### config.mk
export PLATFORM = asap7
export DESIGN_NAME = instr_fetch_unit
export DESIGN_NICKNAME = d
export VERILOG_FILES = /design/src/rtl/fetch_pkg.sv /design/src/rtl/instr_fetch_unit.sv
export SDC_FILE = /design/constraint.sdc
export NUM_CORES = 1
export LEC_CHECK = 0
export ABC_AREA = 1
export BUFFER_PORTS_ARGS = -buffer_cell BUFx2_ASAP7_75t_R
export CORE_MARGIN = 1
export CORE_UTILIZATION = 57
export CORNER = BC
export DETAILED_ROUTE_END_ITERATION = 8
export GPL_TIMING_DRIVEN = 0
export MAX_ROUTING_LAYER = M5
export PLACE_DENSITY = 0.93
export SLEW_MARGIN = 20
export SYNTH_ARGS = -nofsm -noshare
export SYNTH_HDL_FRONTEND = slang
export SYNTH_SLANG_ARGS = --single-unit
### constraint.sdc
# times in ps, capacitances in fF
create_clock -name clk -period 400 [get_ports clk]
set_clock_uncertainty 5 [all_clocks]
set_input_delay 40 -clock clk [delete_from_list [all_inputs] [get_ports clk]]
set_output_delay 40 -clock clk [all_outputs]
set_load 1 [all_outputs]
### src/rtl/fetch_pkg.sv
// Shared definitions for the instruction fetch stage: FSM state encoding and the NOP word
// delivered in place of an instruction on a fetch fault.
package fetch_pkg;

  typedef enum logic [1:0] {
    IDLE = 2'd0,
    REQ  = 2'd1,
    WAIT = 2'd2,
    HOLD = 2'd3
  } fetch_state_e;

  localparam logic [31:0] NOP_INSTR = 32'h0000_0013;

endpackage

### src/rtl/instr_fetch_unit.sv
// Single-outstanding instruction fetch stage between the PC register and decode.
// Optional macro FETCH_TIMEOUT_EN adds a WAIT-state response timeout that faults with a NOP.
//
// state | meaning
// IDLE  | first cycle after reset; latches pc_in on exit
// REQ   | request req_pc (or fault on misaligned pc); no request while a dropped response is pending
// WAIT  | request granted, waiting for rvalid
// HOLD  | instr presented to decode until accepted or flushed
module instr_fetch_unit #(
  parameter int              XLEN           = 32,
  parameter logic [XLEN-1:0] NOP_INSTR      = XLEN'(fetch_pkg::NOP_INSTR),
  parameter int              TIMEOUT_CYCLES = 255
) (
  input  logic            clk,
  input  logic            rst,
  input  logic [XLEN-1:0] pc_in,
  input  logic            flush,
  output logic            imem_req,
  output logic [XLEN-1:0] imem_addr,
  input  logic            imem_gnt,
  input  logic            imem_rvalid,
  input  logic [XLEN-1:0] imem_rdata,
  output logic            instr_valid,
  output logic [XLEN-1:0] instr,
  output logic [XLEN-1:0] instr_pc,
  input  logic            instr_ready,
  output logic            fetch_stall,
  output logic            fetch_fault
);

  import fetch_pkg::fetch_state_e;
  import fetch_pkg::IDLE;
  import fetch_pkg::REQ;
  import fetch_pkg::WAIT;
  import fetch_pkg::HOLD;

  fetch_state_e    state_q, state_d;
  logic [XLEN-1:0] req_pc_q;
  logic [XLEN-1:0] instr_q;
  logic [XLEN-1:0] instr_pc_q;
  logic            valid_q;
  logic            fault_q;
  logic            drop_q;

  logic aligned;
  logic handshake;
  logic timeout;
  logic load_pc;
  logic capture;
  logic fault_load;
  logic retire;

  assign aligned     = (req_pc_q[1:0] == 2'b00);
  assign imem_req    = !rst && (state_q == REQ) && aligned && !drop_q;
  // flush wins over a same-cycle decode handshake, so the PC never advances on a redirect
  assign handshake   = !rst && (state_q == HOLD) && valid_q && instr_ready && !flush;
  assign fetch_stall = !handshake;

  assign imem_addr   = req_pc_q;
  assign instr_valid = valid_q;
  assign instr       = instr_q;
  assign instr_pc    = instr_pc_q;
  assign fetch_fault = fault_q;

`ifdef FETCH_TIMEOUT_EN
  localparam int TMR_W = ($clog2(TIMEOUT_CYCLES + 1) > 8) ? $clog2(TIMEOUT_CYCLES + 1) : 8;

  logic [TMR_W-1:0] tmr_q;

  // preloaded outside WAIT, so it starts from TIMEOUT_CYCLES-1 on every WAIT entry
  always_ff @(posedge clk) begin
    if (rst) begin
      tmr_q <= '0;
    end else if (state_q != WAIT) begin
      tmr_q <= TMR_W'(TIMEOUT_CYCLES - 1);
    end else if (tmr_q != '0) begin
      tmr_q <= tmr_q - TMR_W'(1);
    end
  end

  assign timeout = (state_q == WAIT) && (tmr_q == '0) && !imem_rvalid;
`else
  logic unused_timeout_cfg;
  assign unused_timeout_cfg = (TIMEOUT_CYCLES != 0);
  assign timeout            = 1'b0;
`endif

  always_comb begin
    state_d    = state_q;
    load_pc    = 1'b0;
    capture    = 1'b0;
    fault_load = 1'b0;
    retire     = 1'b0;
    case (state_q)
      IDLE: begin
        state_d = REQ;
        load_pc = 1'b1;
      end
      REQ: begin
        if (flush) begin
          load_pc = 1'b1;
        end else if (!aligned) begin
          state_d    = HOLD;
          fault_load = 1'b1;
        end else if (imem_req && imem_gnt) begin
          state_d = WAIT;
        end
      end
      WAIT: begin
        if (flush) begin
          state_d = REQ;
          load_pc = 1'b1;
        end else if (imem_rvalid) begin
          state_d = HOLD;
          capture = 1'b1;
        end else if (timeout) begin
          state_d    = HOLD;
          fault_load = 1'b1;
        end
      end
      HOLD: begin
        if (flush || handshake) begin
          state_d = REQ;
          load_pc = 1'b1;
          retire  = 1'b1;
        end
      end
      default: state_d = IDLE;
    endcase
  end

  always_ff @(posedge clk) begin
    if (rst) begin
      state_q <= IDLE;
    end else begin
      state_q <= state_d;
    end
  end

  // one outstanding response at most; a flushed or timed-out one is swallowed here
  always_ff @(posedge clk) begin
    if (rst) begin
      drop_q <= 1'b0;
    end else if (drop_q && imem_rvalid) begin
      drop_q <= 1'b0;
    end else if ((state_q == REQ) && flush && imem_req && imem_gnt) begin
      drop_q <= 1'b1;
    end else if ((state_q == WAIT) && flush && !imem_rvalid) begin
      drop_q <= 1'b1;
    end else if (timeout) begin
      drop_q <= 1'b1;
    end
  end

  always_ff @(posedge clk) begin
    if (rst) begin
      req_pc_q   <= '0;
      instr_q    <= '0;
      instr_pc_q <= '0;
      valid_q    <= 1'b0;
      fault_q    <= 1'b0;
    end else begin
      if (load_pc) begin
        req_pc_q <= pc_in;
      end
      if (capture) begin
        instr_q    <= imem_rdata;
        instr_pc_q <= req_pc_q;
        valid_q    <= 1'b1;
        fault_q    <= 1'b0;
      end else if (fault_load) begin
        instr_q    <= NOP_INSTR;
        instr_pc_q <= req_pc_q;
        valid_q    <= 1'b1;
        fault_q    <= 1'b1;
      end else if (retire) begin
        valid_q <= 1'b0;
        fault_q <= 1'b0;
      end
    end
  end

endmodule

Yosys cells after proc, flatten, opt, wreduce, memory -nomap -nowiden
Cells that the tools add are included.
{ "totals": {"regBits": 101, "in_bits": 70, "out_inout_bits": 100, "word_cells": 70} }
{ "op_classes": {"eq_ne": 7, "n_mux": 26, "reduce_logical": 30} }
{ "op_table": {"columns": ["operator", "n"], "rows": [
  ["two-way mux 32 bit", 4],
  ["logical AND 1 bit", 14],
  ["two-way mux 1 bit", 14],
  ["two-way mux 2 bit", 6],
  ["one-hot mux 2 bit (4 select lines)", 1],
  ["nonzero test 2 bit", 3],
  ["OR reduction 2 bit", 3],
  ["logical NOT 1 bit", 5],
  ["== test 2 bit (second input constant)", 2],
  ["logical NOT 2 bit", 2],
  ["AND reduction 4 bit", 1],
  ["inequality test 3 x 2 -> 1 bit (second input constant)", 1],
  ["inequality test 3 bit (second input constant)", 1],
  ["one-hot mux 1 bit (3 select lines)", 1],
  ["nonzero test 3 bit", 1],
  ["== test 2 x 1 -> 1 bit (second input constant)", 1],
  ["inequality test 2 x 1 -> 1 bit (second input constant)", 1],
  ["inequality test 2 bit (second input constant)", 1],
  ["logical OR 1 bit", 1]
]} }

Depth between registers and ports, before layout
Gate-level depths: netlist of the first run.
{ "depth": {"ltp_word": 11, "ltp_mapped": 9, "ltp_nobuf": 6} }

Worst setup path before layout of the first run
No wires, ideal clock.
{ "synth_timing": {"path_kind": "input to register", "start": "in flush", "end": "reg instr_q[10] (netlist: instr[10])", "setup_time_ps": 13.9, "arrival_ps": 174.1, "required_ps": 381.1, "slack_ps": 207.0, "stages": 9, "path_buffers": 3, "cell_sequence": "BUFx3 INVx2 NAND3x1 NOR2x2 NOR2x2 BUFx3 BUFx6f NAND2x1 AOI21x1"} }
{ "synth_via": {"elab_chain_cells": 3, "word_cells_on_any_way": 6, "cone_classes": "mux (5); reduce/logical (1)"} }
{ "synth_rtl": {"columns": ["item", "line_no", "rtl"], "rows": [
  ["start, declared", "instr_fetch_unit.sv:17", "input logic flush,"],
  ["two-way mux 1 bit (on tied branches)", "instr_fetch_unit.sv:110, instr_fetch_unit.sv:100", null],
  ["two-way mux 1 bit (on tied branches)", null, null],
  ["two-way mux 32 bit or nonzero test 2 bit (tied branches)", null, null],
  ["end signal, assigned", "instr_fetch_unit.sv:167", "instr_q <= imem_rdata;"],
  ["end, declared", "instr_fetch_unit.sv:39", "logic [XLEN-1:0] instr_q;"]
]} }
Parallel ways exist; a longest one is shown, timed or not.
A chain may end at the register's enable or synchronous reset.

Final worst setup path of the first run
{ "layout_timing": {"start": "reg state_q[1]", "end": "out imem_req"} }
{ "layout_via": {"elab_chain_cells": 4} }
{ "layout_rtl": {"columns": ["item", "line_no", "rtl"], "rows": [
  ["start, declared", "instr_fetch_unit.sv:37", "fetch_state_e state_q, state_d;"],
  ["start signal, assigned", "instr_fetch_unit.sv:136", "state_q <= state_d;"],
  ["== test 2 x 1 -> 1 bit", "instr_fetch_unit.sv:54", "assign imem_req = !rst && (state_q == REQ) && aligned && !drop_q;"],
  ["logical AND 1 bit (3 in a row)", "instr_fetch_unit.sv:54", null],
  ["end, declared", "instr_fetch_unit.sv:18", "output logic imem_req,"]
]} }
No other way between the ends.

==> key figures, run 1 <==
STA
  • Fmax: 4.57 GHz
  • Final setup viols: 0
  • Final Hold Vio Count: 0
  • Slew headroom: 71.3%
  • Pins Over Slew Limit: 0
  • Post-route clock period utilization: 54.7%
  • Slack of the critical path: 181 ps
  • Minimum clock period: 219 ps
  • Post-route setup TNS: 0 ps
  • RSZ-0062 raised after global routing: false
  • Worst Tran Pin Value: 91.9 ps

Floorplan
  • Die width: 13.1 um
  • Die ar.: 172 sq um
  • Row count: 40
  • Top Ports: 170
  • Core ar.: 120 sq um
  • Die Span Y: 13.1 um
  • Initial Util: 58.8%

Global route
  • GRT overflow: 0
  • First-pass GRT wire length: 2530 um
  • Number of global-route vias before repair: 5484
  • Largest net degree at the start of global routing: 16
  • GRT Overall Usage: 15.1%

Place
  • IO buf count: 168
  • DP HPWL: 1190 um
  • Post-DP Area: 84.9 sq um
  • Pre-CTS setup slack: 184 ps
  • Gp weighted congestion: 0.614

Worst setup path
  • Setup CP Type: register to output port
  • CP max FO: 4
  • Critical Path Start Type: register
  • CP Data Required Time: 355 ps
  • Reg-to-Reg Start: state_q[0]
  • Crit. Startpoint: state_q[1]
  • Worst setup EP type: output port
  • Critical Path AT: 174 ps

Final layout
  • Layout cell share with drive strength beyond 1: 39.3%
  • Multi-input logic area: 33.2 sq um
  • Filler instances: 549
  • Most common cell after layout, fill and taps aside: BUFx2
  • Diodes inserted: 0
  • Commonest non-fill, non-tap cells in the layout: BUFx2 (255), INVx1 (107), NAND2x1 (102)
  • Area delta synth->final: 30.4%
  • Nets: 881
  • Reg area: 29.5 sq um
  • Final instance area: 91.7 sq um

Routing
  • Antenna viol nets, final: 0
  • Final WL: 1580 um
  • # DRC: 0
  • M3 Wirelength: 737 um
  • Via count: 5408
  • M2 WL: 557 um
  • DR top layer: M5
  • Via density: 6.04
  • DRT Pass-1 Iters: 2
  • M4 WL post-DR: 208 um
  • Avg WL per Cell: 1.77 um
  • Starting DRT DRC Count: 53

Synthesis
  • Area share of the largest cell type after synthesis: 41.9%
  • Syn Area/Cell: 0.123 sq um
  • Synth cell types: 19
  • Cells after Synth: 571
  • Flops & latches, synth: 101
  • Seq/Total Area, Yosys: 41.9%
  • Cell taking the most area after synthesis: DFFHQNx1
  • Ranking of synthesized cells by area: DFFHQNx1 (42%), NAND2x1 (13%), AOI21x1 (12%)
  • Post-synth net total: 641
  • Syn. warnings: 1
  • Post-synthesis cell area: 70.3 sq um

CTS
  • Clk pin slew, worst setup/hold paths: 21 ps
  • Post-CTS Setup Inserts: 0
  • CTS tree: built
  • Worst skew pair latency: 49 ps
  • TritonCTS sink count: 101
  • Clock root cell: BUFx4
  • Num CTS Buffers: 9
  • Clk buf depth: 2
  • H-Tree Depth: 3
  • Post-CTS Resized: 0

Power
  • Leak pwr: 0.0561 uW
  • VDD IR max: 0.00658 V
  • Power Dens Cells: 11100 mW/mm^2
  • Total power: 1020 uW

Outcome
  • Outcome: finished clean

Flow run
  • Maxcap violations: 0

Hold path
  • Hold Path Class: primary input to register
  • Worst Hold Launch: imem_rdata[21]
[area by class of cell]
type / count / area share [%]
multi-input cells: 326 / 36.2
flip-flops and latches: 101 / 32.1
repair buffers: 229 / 18.2
inverters: 109 / 5.23
plain buffers: 35 / 3.13
clock buffers: 16 / 2.58
well taps: 80 / 2.54
[per-layer routing]
metal	vias up	track usage, %
M5	0	4.23
M4	84	5.64
M6	0	-
M1	2203	-
M7	-	-
M2	2779	24.0
M3	342	23.2
[synth_stat cells (all sizes together)]
library cell and instances:
AND2 35, AND3 2, AO21 1, AOI21 70, AOI211 1, BUF 35
DFFHQN 101, INV 109, NAND2 102, NAND3 2, NOR2 40, NOR3 1
OA21 1, OAI21 70, OAI22 1
[stage by stage]
stage / instances / util, % / hold slack (ps)
after floorplan: 571 / - / 30.2
after global placement: 819 / 71.0 / 31.0
after detailed placement: 819 / 71.0 / 31.4
after global routing: 896 / 76.7 / 0.201
after CTS: 891 / 76.4 / 0.317
final: 896 / 76.7 / 1.58
[registers in the layout, summed over array words and instances (netlist names)]
signal	flops
drop_q	1
imem_addr	32
fetch_fault	1
instr	32
instr_pc	32
instr_valid	1
state_q	2
[logic make-up after synthesis]
group,count (synthesis),share of synthesized area (%)
compound gates,144,24.0
buf+inv,144,10.9
flops,101,41.9
simple gates,182,23.2
[final timing paths]
check | endpoint | slack, ps | cells past startpoint
setup / recovery | imem_req | 181 | 5
hold / removal | instr[21] | 2 | 3
setup reg to reg | imem_addr[3] | 192 | 7
hold reg to reg | instr[4] | 32 | 1
[what timing repair did]
action,4_1_cts,5_1_grt
hold buffers,56,5
endpoints found under the hold margin,56,5
endpoints found under the setup margin,0,0
[worst max-delay path, cell delays in order, from the launching register on]
cell	delay, ps
DFFHQNx1	45
INVx2	15
NOR2x1	17
NAND2x1	18
NOR2x1	13
BUFx2	17
[power by group]
part | switching, uW | total [uW] | leakage [uW] | internal [uW]
Clock | 127 | 280 | 0.00204 | 153
Sequential | 16.1 | 448 | 0.0165 | 432
Combinational | 167 | 294 | 0.0376 | 127
Power figures use the tool's default switching activity.
==> inputs of run 2 (changes only) <==
Settings changed: CORE_UTILIZATION 57 to 53, PLACE_DENSITY 0.93 to 0.87.
Clock period 400 ps to 220 ps, I/O delays scaled along.
==> run 2 against run 1 <==
Compared with the run above:
- die area up 6.4%
- flip-flop and latch count unchanged
- highest routed layer unchanged
- clock power up 45%
- sequential power up 82%
- global-route usage about the same
- critical path type is now register to register
- combinational power up 91%
- register-to-register slack worse by 180 ps
==> key figures, run 2 (synthesized netlist as in run 1, its figures left out) <==
Outcome
  • Outcome: finished clean (unchanged)

CTS
  • Worst skew pair latency: 48 ps (was 49 ps)
  • Clk pin slew, worst setup/hold paths: 20 ps (was 21 ps)
  • Clk buf depth: 2 (unchanged)
  • Post-CTS Setup Inserts: 0 (unchanged)
  • Num CTS Buffers: 9 (unchanged)
  • Post-CTS Resized: 0 (unchanged)
  • Clock root cell: BUFx4 (unchanged)
  • H-Tree Depth: 3 (unchanged)
  • TritonCTS sink count: 101 (unchanged)
  • CTS tree: built (unchanged)

STA
  • Slew headroom: 70.6% (was 71.3%)
  • Worst hold margin: 5.60 ps (was 1.58 ps)
  • Worst Tran Pin Value: 94.1 ps (was 91.9 ps)
  • Post-route setup TNS: 0 ps (unchanged)
  • Slack of the critical path: 13.9 ps (was 181 ps)
  • Fmax: 4.85 GHz
  • Minimum clock period: 206 ps
  • Post-route clock period utilization: 93.7%
  • Pins Over Slew Limit: 0 (unchanged)
  • Final setup viols: 0 (unchanged)
  • Final Hold Vio Count: 0 (unchanged)
  • RSZ-0062 raised after global routing: false (unchanged)

Final layout
  • Most common cell after layout, fill and taps aside: BUFx2 (unchanged)
  • Fin cells: 973 (was 896)
  • Layout cell share with drive strength beyond 1: 44.3% (was 39.3%)
  • Filler instances: 576 (was 549)
  • Area delta synth->final: 37.4% (was 30.4%)
  • Commonest non-fill, non-tap cells in the layout: BUFx2 (331), INVx1 (107), NAND2x1 (102) (was BUFx2 (255), INVx1 (107), NAND2x1 (102))
  • Diodes inserted: 0 (unchanged)
  • Nets: 955 (was 881)
  • Reg area: 29.5 sq um (unchanged)
  • Multi-input logic area: 33.2 sq um (unchanged)
  • Fin util: 74.4% (was 76.7%)

Power
  • VDD IR max: 0.00773 V (was 0.00658 V)
  • Power Dens Cells: 18500 mW/mm^2 (was 11100 mW/mm^2)
  • Leak pwr: 0.0587 uW (was 0.0561 uW)

Routing
  • DRT Pass-1 Iters: 4 (was 2)
  • Final WL: 1670 um (was 1580 um)
  • # DRC: 0 (unchanged)
  • Via count: 5749 (was 5408)
  • Avg WL per Cell: 1.72 um (was 1.77 um)
  • Antenna viol nets, final: 0 (unchanged)
  • Starting DRT DRC Count: 76 (was 53)
  • Via density: 5.91 (was 6.04)

Place
  • Pre-CTS setup slack: 7.73 ps (was 184 ps)
  • IO buf count: 168 (unchanged)
  • DP HPWL: 1160 um (was 1190 um)
  • Gp weighted congestion: 0.606 (was 0.614)
  • # placed instances: 823 (was 819)

Floorplan
  • Die ar.: 183 sq um (was 172 sq um)
  • Die width: 13.5 um (was 13.1 um)
  • Core ar.: 130 sq um (was 120 sq um)
  • Initial Util: 54.1% (was 58.8%)
  • Top Ports: 170 (unchanged)
  • Die Span Y: 13.5 um (was 13.1 um)
  • Row count: 42 (was 40)

Worst setup path
  • CP Data Required Time: 261 ps (was 355 ps)
  • Cells along the critical path: INVx1 -> NAND2x1 -> AOI211x1 -> NOR2x2 -> BUFx3 -> NAND2x1 -> AOI21x1 (was INVx2 -> NOR2x1 -> NAND2x1 -> NOR2x1 -> BUFx2)
  • CP max FO: 10 (was 4)
  • Delay-heaviest family, CP: compound AO/OA/AOI/OAI gates (was simple AND/OR/NAND/NOR gates)
  • Slowest CP cell: DFFHQNx1 (unchanged)
  • Most frequent CP cell: NAND2x1 (was NOR2x1)
  • Buf+Inv Stages, Crit Path: 2 (unchanged)
  • Reg-to-Reg Start: state_q[0] (unchanged)
  • Worst setup EP type: register (was output port)
  • Critical Path Start Type: register (unchanged)
  • Setup CP Type: register to register (was register to output port)
  • Critical Path AT: 248 ps (was 174 ps)
  • Crit path largest cell delay: 50 ps (was 45 ps)
  • Crit. Startpoint: state_q[0] (was state_q[1])

Hold path
  • Hold Path Class: primary input to register (unchanged)
  • Worst Hold Launch: imem_rdata[0] (was imem_rdata[21])

Global route
  • Largest net degree at the start of global routing: 15 (was 16)
  • Number of global-route vias before repair: 5877 (was 5484)
  • First-pass GRT wire length: 2710 um (was 2530 um)
  • GRT overflow: 0 (unchanged)
  • GRT Overall Usage: 15.1% (about the same)

Flow run
  • Maxcap violations: 0 (unchanged)
run 2: report_power, final:
group          switching (uW)  internal [uW]  total (uW)
Combinational             311            251         563
Clock                     218            187         405
Sequential               29.7            786         816
run 2: what timing repair did:
action | CTS | global route
hold endpoints to repair | 69 | 0
hold buffers | 135 | 0
setup endpoints to repair | 0 | 0
run 2: worst min-delay path, delay by kind of cell:
family,cells,cell delay [ps]
buffers and inverters,3,35
AO/OA/AOI/OAI,2,14
run 2: final timing paths:
path              endpoint  slack (ps)  cells after the start
max          imem_addr[28]          14                      7
min               instr[0]           6                      5
max reg2reg  imem_addr[28]          14                      7
min reg2reg       instr[4]          32                      1
run 2: cell type report:
cell class              instances  share of cell area (%)
plain buffers                  35                    2.98
repair buffers                303                    22.9
inverters                     109                    4.97
multi-input cells             326                    34.3
flip-flops and latches        101                    30.5
well taps                      84                    2.54
clock buffers                  15                    1.78
run 2: through the flow:
stage,instance area (sq um),total power [uW]
after global placement,85.0,1350
final,96.5,1780
after global routing,96.5,1830
after floorplan,70.3,1220
after detailed placement,85.0,1350
after CTS,96.5,1790
run 2: per-layer routing:
layer | vias to the layer above | global-route usage [%] | wire length [um]
M7 | - | - | 0
M2 | 2956 | 23.5 | 591
M3 | 357 | 24.2 | 820
M5 | 0 | 3.86 | 70
M4 | 86 | 4.95 | 191
M1 | 2350 | - | -
M6 | 0 | - | 0
==> inputs of run 3 (changes only) <==
Settings changed: BUFFER_PORTS_ARGS -buffer_cell BUFx2_ASAP7_75t_R to -buffer_cell BUFx4_ASAP7_75t_R.
==> run 3 against run 2 <==
Compared with the run above:
- wire length is 6.2% higher
- worst setup slack worse by 3.7 ps
- power is 17% higher
- non-clock buffer count is 3 higher
- core utilization is 5.1 points higher
- global-route usage is 0.94 points higher
- die area stayed put
- final area is 6.9% higher
- critical path type unchanged
- largest cell class unchanged
- highest routed layer unchanged
==> key figures, run 3 (synthesized netlist as in run 1, its figures left out) <==
Routing
  • # DRC: 0 (unchanged)
  • Final WL: 1780 um (was 1670 um)
  • Antenna viol nets, final: 0 (unchanged)
  • Starting DRT DRC Count: 69 (was 76)
  • Avg WL per Cell: 1.82 um (was 1.72 um)
  • Via density: 6.00 (was 5.91)
  • DRT Pass-1 Iters: 3 (was 4)
  • Via count: 5863 (was 5749)

CTS
  • Clk buf depth: 2 (unchanged)
  • H-Tree Depth: 3 (unchanged)
  • Post-CTS Resized: 0 (unchanged)
  • Num CTS Buffers: 9 (unchanged)
  • Clock root cell: BUFx4 (unchanged)
  • TritonCTS sink count: 101 (unchanged)
  • Clk pin slew, worst setup/hold paths: 22 ps (was 20 ps)
  • Worst skew pair latency: 50 ps (was 48 ps)
  • CTS tree: built (unchanged)

Place
  • Pre-CTS setup slack: 3.98 ps (was 7.73 ps)
  • IO buf count: 168 (unchanged)
  • Gp weighted congestion: 0.607 (was 0.606)
  • DP HPWL: 1190 um (was 1160 um)

Global route
  • GRT overflow: 0 (unchanged)
  • Largest net degree at the start of global routing: 17 (was 15)
  • Number of global-route vias before repair: 5908 (was 5877)
  • First-pass GRT wire length: 2830 um (was 2710 um)
  • GRT Overall Usage: 16.0% (was 15.1%)

Worst setup path
  • Cells along the critical path: INVx2 -> NAND3x1 -> NOR2x2 -> NOR2x2 -> BUFx3 -> BUFx6f -> NAND2x1 -> AOI21x1 (was INVx1 -> NAND2x1 -> AOI211x1 -> NOR2x2 -> BUFx3 -> NAND2x1 -> AOI21x1)
  • CP Data Required Time: 253 ps (was 261 ps)
  • Most frequent CP cell: NOR2x2 (was NAND2x1)
  • Crit path largest cell delay: 46 ps (was 50 ps)
  • Worst setup EP type: register (unchanged)
  • Slowest CP cell: DFFHQNx1 (unchanged)
  • CP max FO: 10 (unchanged)
  • Critical Path Start Type: register (unchanged)
  • Critical Path AT: 242 ps (was 248 ps)
  • Setup CP Type: register to register (unchanged)

Power
  • Total power: 2080 uW (was 1780 uW)
  • Seq pwr share: 39.1% (was 45.7%)
  • Clock network fraction of design power: 30.9% (was 22.7%)
  • Switch share: 28.2% (was 31.3%)
  • Power Dens Cells: 20200 mW/mm^2 (was 18500 mW/mm^2)
  • Leak pwr: 0.0663 uW (was 0.0587 uW)
  • Logic gate share of total power: 29.9% (was 31.6%)
  • Internal Power: 1490 uW (was 1220 uW)
  • Psw: 588 uW (was 559 uW)
  • VDD IR max: 0.00756 V (was 0.00773 V)

Floorplan
  • Die ar.: 183 sq um (unchanged)
  • Row count: 42 (unchanged)
  • Die width: 13.5 um (unchanged)
  • Initial Util: 54.1% (unchanged)
  • Top Ports: 170 (unchanged)
  • Die Span Y: 13.5 um (unchanged)
  • Core ar.: 130 sq um (unchanged)

Final layout
  • Layout cell share with drive strength beyond 1: 44.6% (was 44.3%)
  • Commonest non-fill, non-tap cells in the layout: BUFx4 (177), BUFx2 (160), INVx1 (107) (was BUFx2 (331), INVx1 (107), NAND2x1 (102))
  • Area delta synth->final: 46.8% (was 37.4%)
  • Filler instances: 550 (was 576)
  • Diodes inserted: 0 (unchanged)
  • Nets: 958 (was 955)
  • Most common cell after layout, fill and taps aside: BUFx4 (was BUFx2)

STA
  • Slack of the critical path: 10.2 ps (was 13.9 ps)
  • Fmax: 4.77 GHz (was 4.85 GHz)
  • Final setup viols: 0 (unchanged)
  • Post-route setup TNS: 0 ps (unchanged)
  • Post-route clock period utilization: 95.4% (was 93.7%)
  • Pins Over Slew Limit: 0 (unchanged)
  • Final Hold Vio Count: 0 (unchanged)
  • Minimum clock period: 210 ps (was 206 ps)
  • Worst Tran Pin Value: 55.2 ps (was 94.1 ps)
  • RSZ-0062 raised after global routing: false (unchanged)
  • Slew headroom: 82.7% (was 70.6%)

Flow run
  • Maxcap violations: 0 (unchanged)

Outcome
  • Outcome: finished clean (unchanged)

Hold path
  • Hold Path Class: primary input to register (unchanged)
run 3: cell count changes in the layout (fill, tap and decap cells not counted), sizes merged:
cell	previous run	this run
BUF	353	357
run 3: worst paths after layout:
kind	start	depth (start not counted)	slack (ps)	end
max	state_q[1]	8	10	instr[19]
min	flush	5	6	instr_valid
max reg2reg	state_q[1]	8	10	instr[19]
min reg2reg	instr[1]	1	32	instr[1]
run 3: layer usage:
layer,up-vias,wire [um],global-route usage (%)
M3,364,897,26.2
M7,-,0,-
M5,0,70,3.92
M2,3058,610,24.2
M1,2357,-,-
M6,0,0,-
M4,84,199,5.45
run 3: timing repair:
item                                   CTS  global route
hold buffers                           135             0
setup buffers                            0             3
setup endpoints to repair                0             2
endpoints found under the hold margin   69             0
run 3: layout make-up:
| type | count | area, sq um | area share (%) |
|---|---|---|---|
| Clock buffer | 16 | 3.16 | 3.07 |
| Tap cell | 84 | 2.45 | 2.37 |
| Inverter | 109 | 4.80 | 4.65 |
| Buffer | 35 | 2.87 | 2.78 |
| Multi-Input combinational cell | 326 | 33.2 | 32.1 |
| Timing Repair Buffer | 306 | 27.3 | 26.5 |
| Sequential cell | 101 | 29.5 | 28.5 |
run 3: critical path: cells and delay by family (launching register included):
| kind | cells | cell delay, ps |
|---|---|---|
| and+or+nand+nor | 4 | 69 |
| DFF | 1 | 46 |
| AOI/OAI and AO/OA | 1 | 10 |
| buffers and inverters | 3 | 59 |
run 3: power by group through the flow:
stage / registers [uW] / clock network [uW] / logic (uW)
detailed placement: 843 / 0 / 565
floorplan: 839 / 0 / 377
CTS: 815 / 644 / 619
global route: 818 / 665 / 649
global placement: 842 / 0 / 559
finish: 815 / 644 / 623
run 3: through the flow:
| stage | hold WS (ps) | util [%] | cells | cell area, sq um |
|---|---|---|---|---|
| final | 6.18 | 79.5 | 977 | 103 |
| after global routing | 4.58 | 79.5 | 977 | 103 |
| after CTS | 3.85 | 79.2 | 974 | 103 |
| after detailed placement | 31.4 | 69.2 | 823 | 89.9 |
| after global placement | 31.1 | 69.2 | 823 | 89.9 |
| after floorplan | 20.1 | - | 571 | 70.3 |
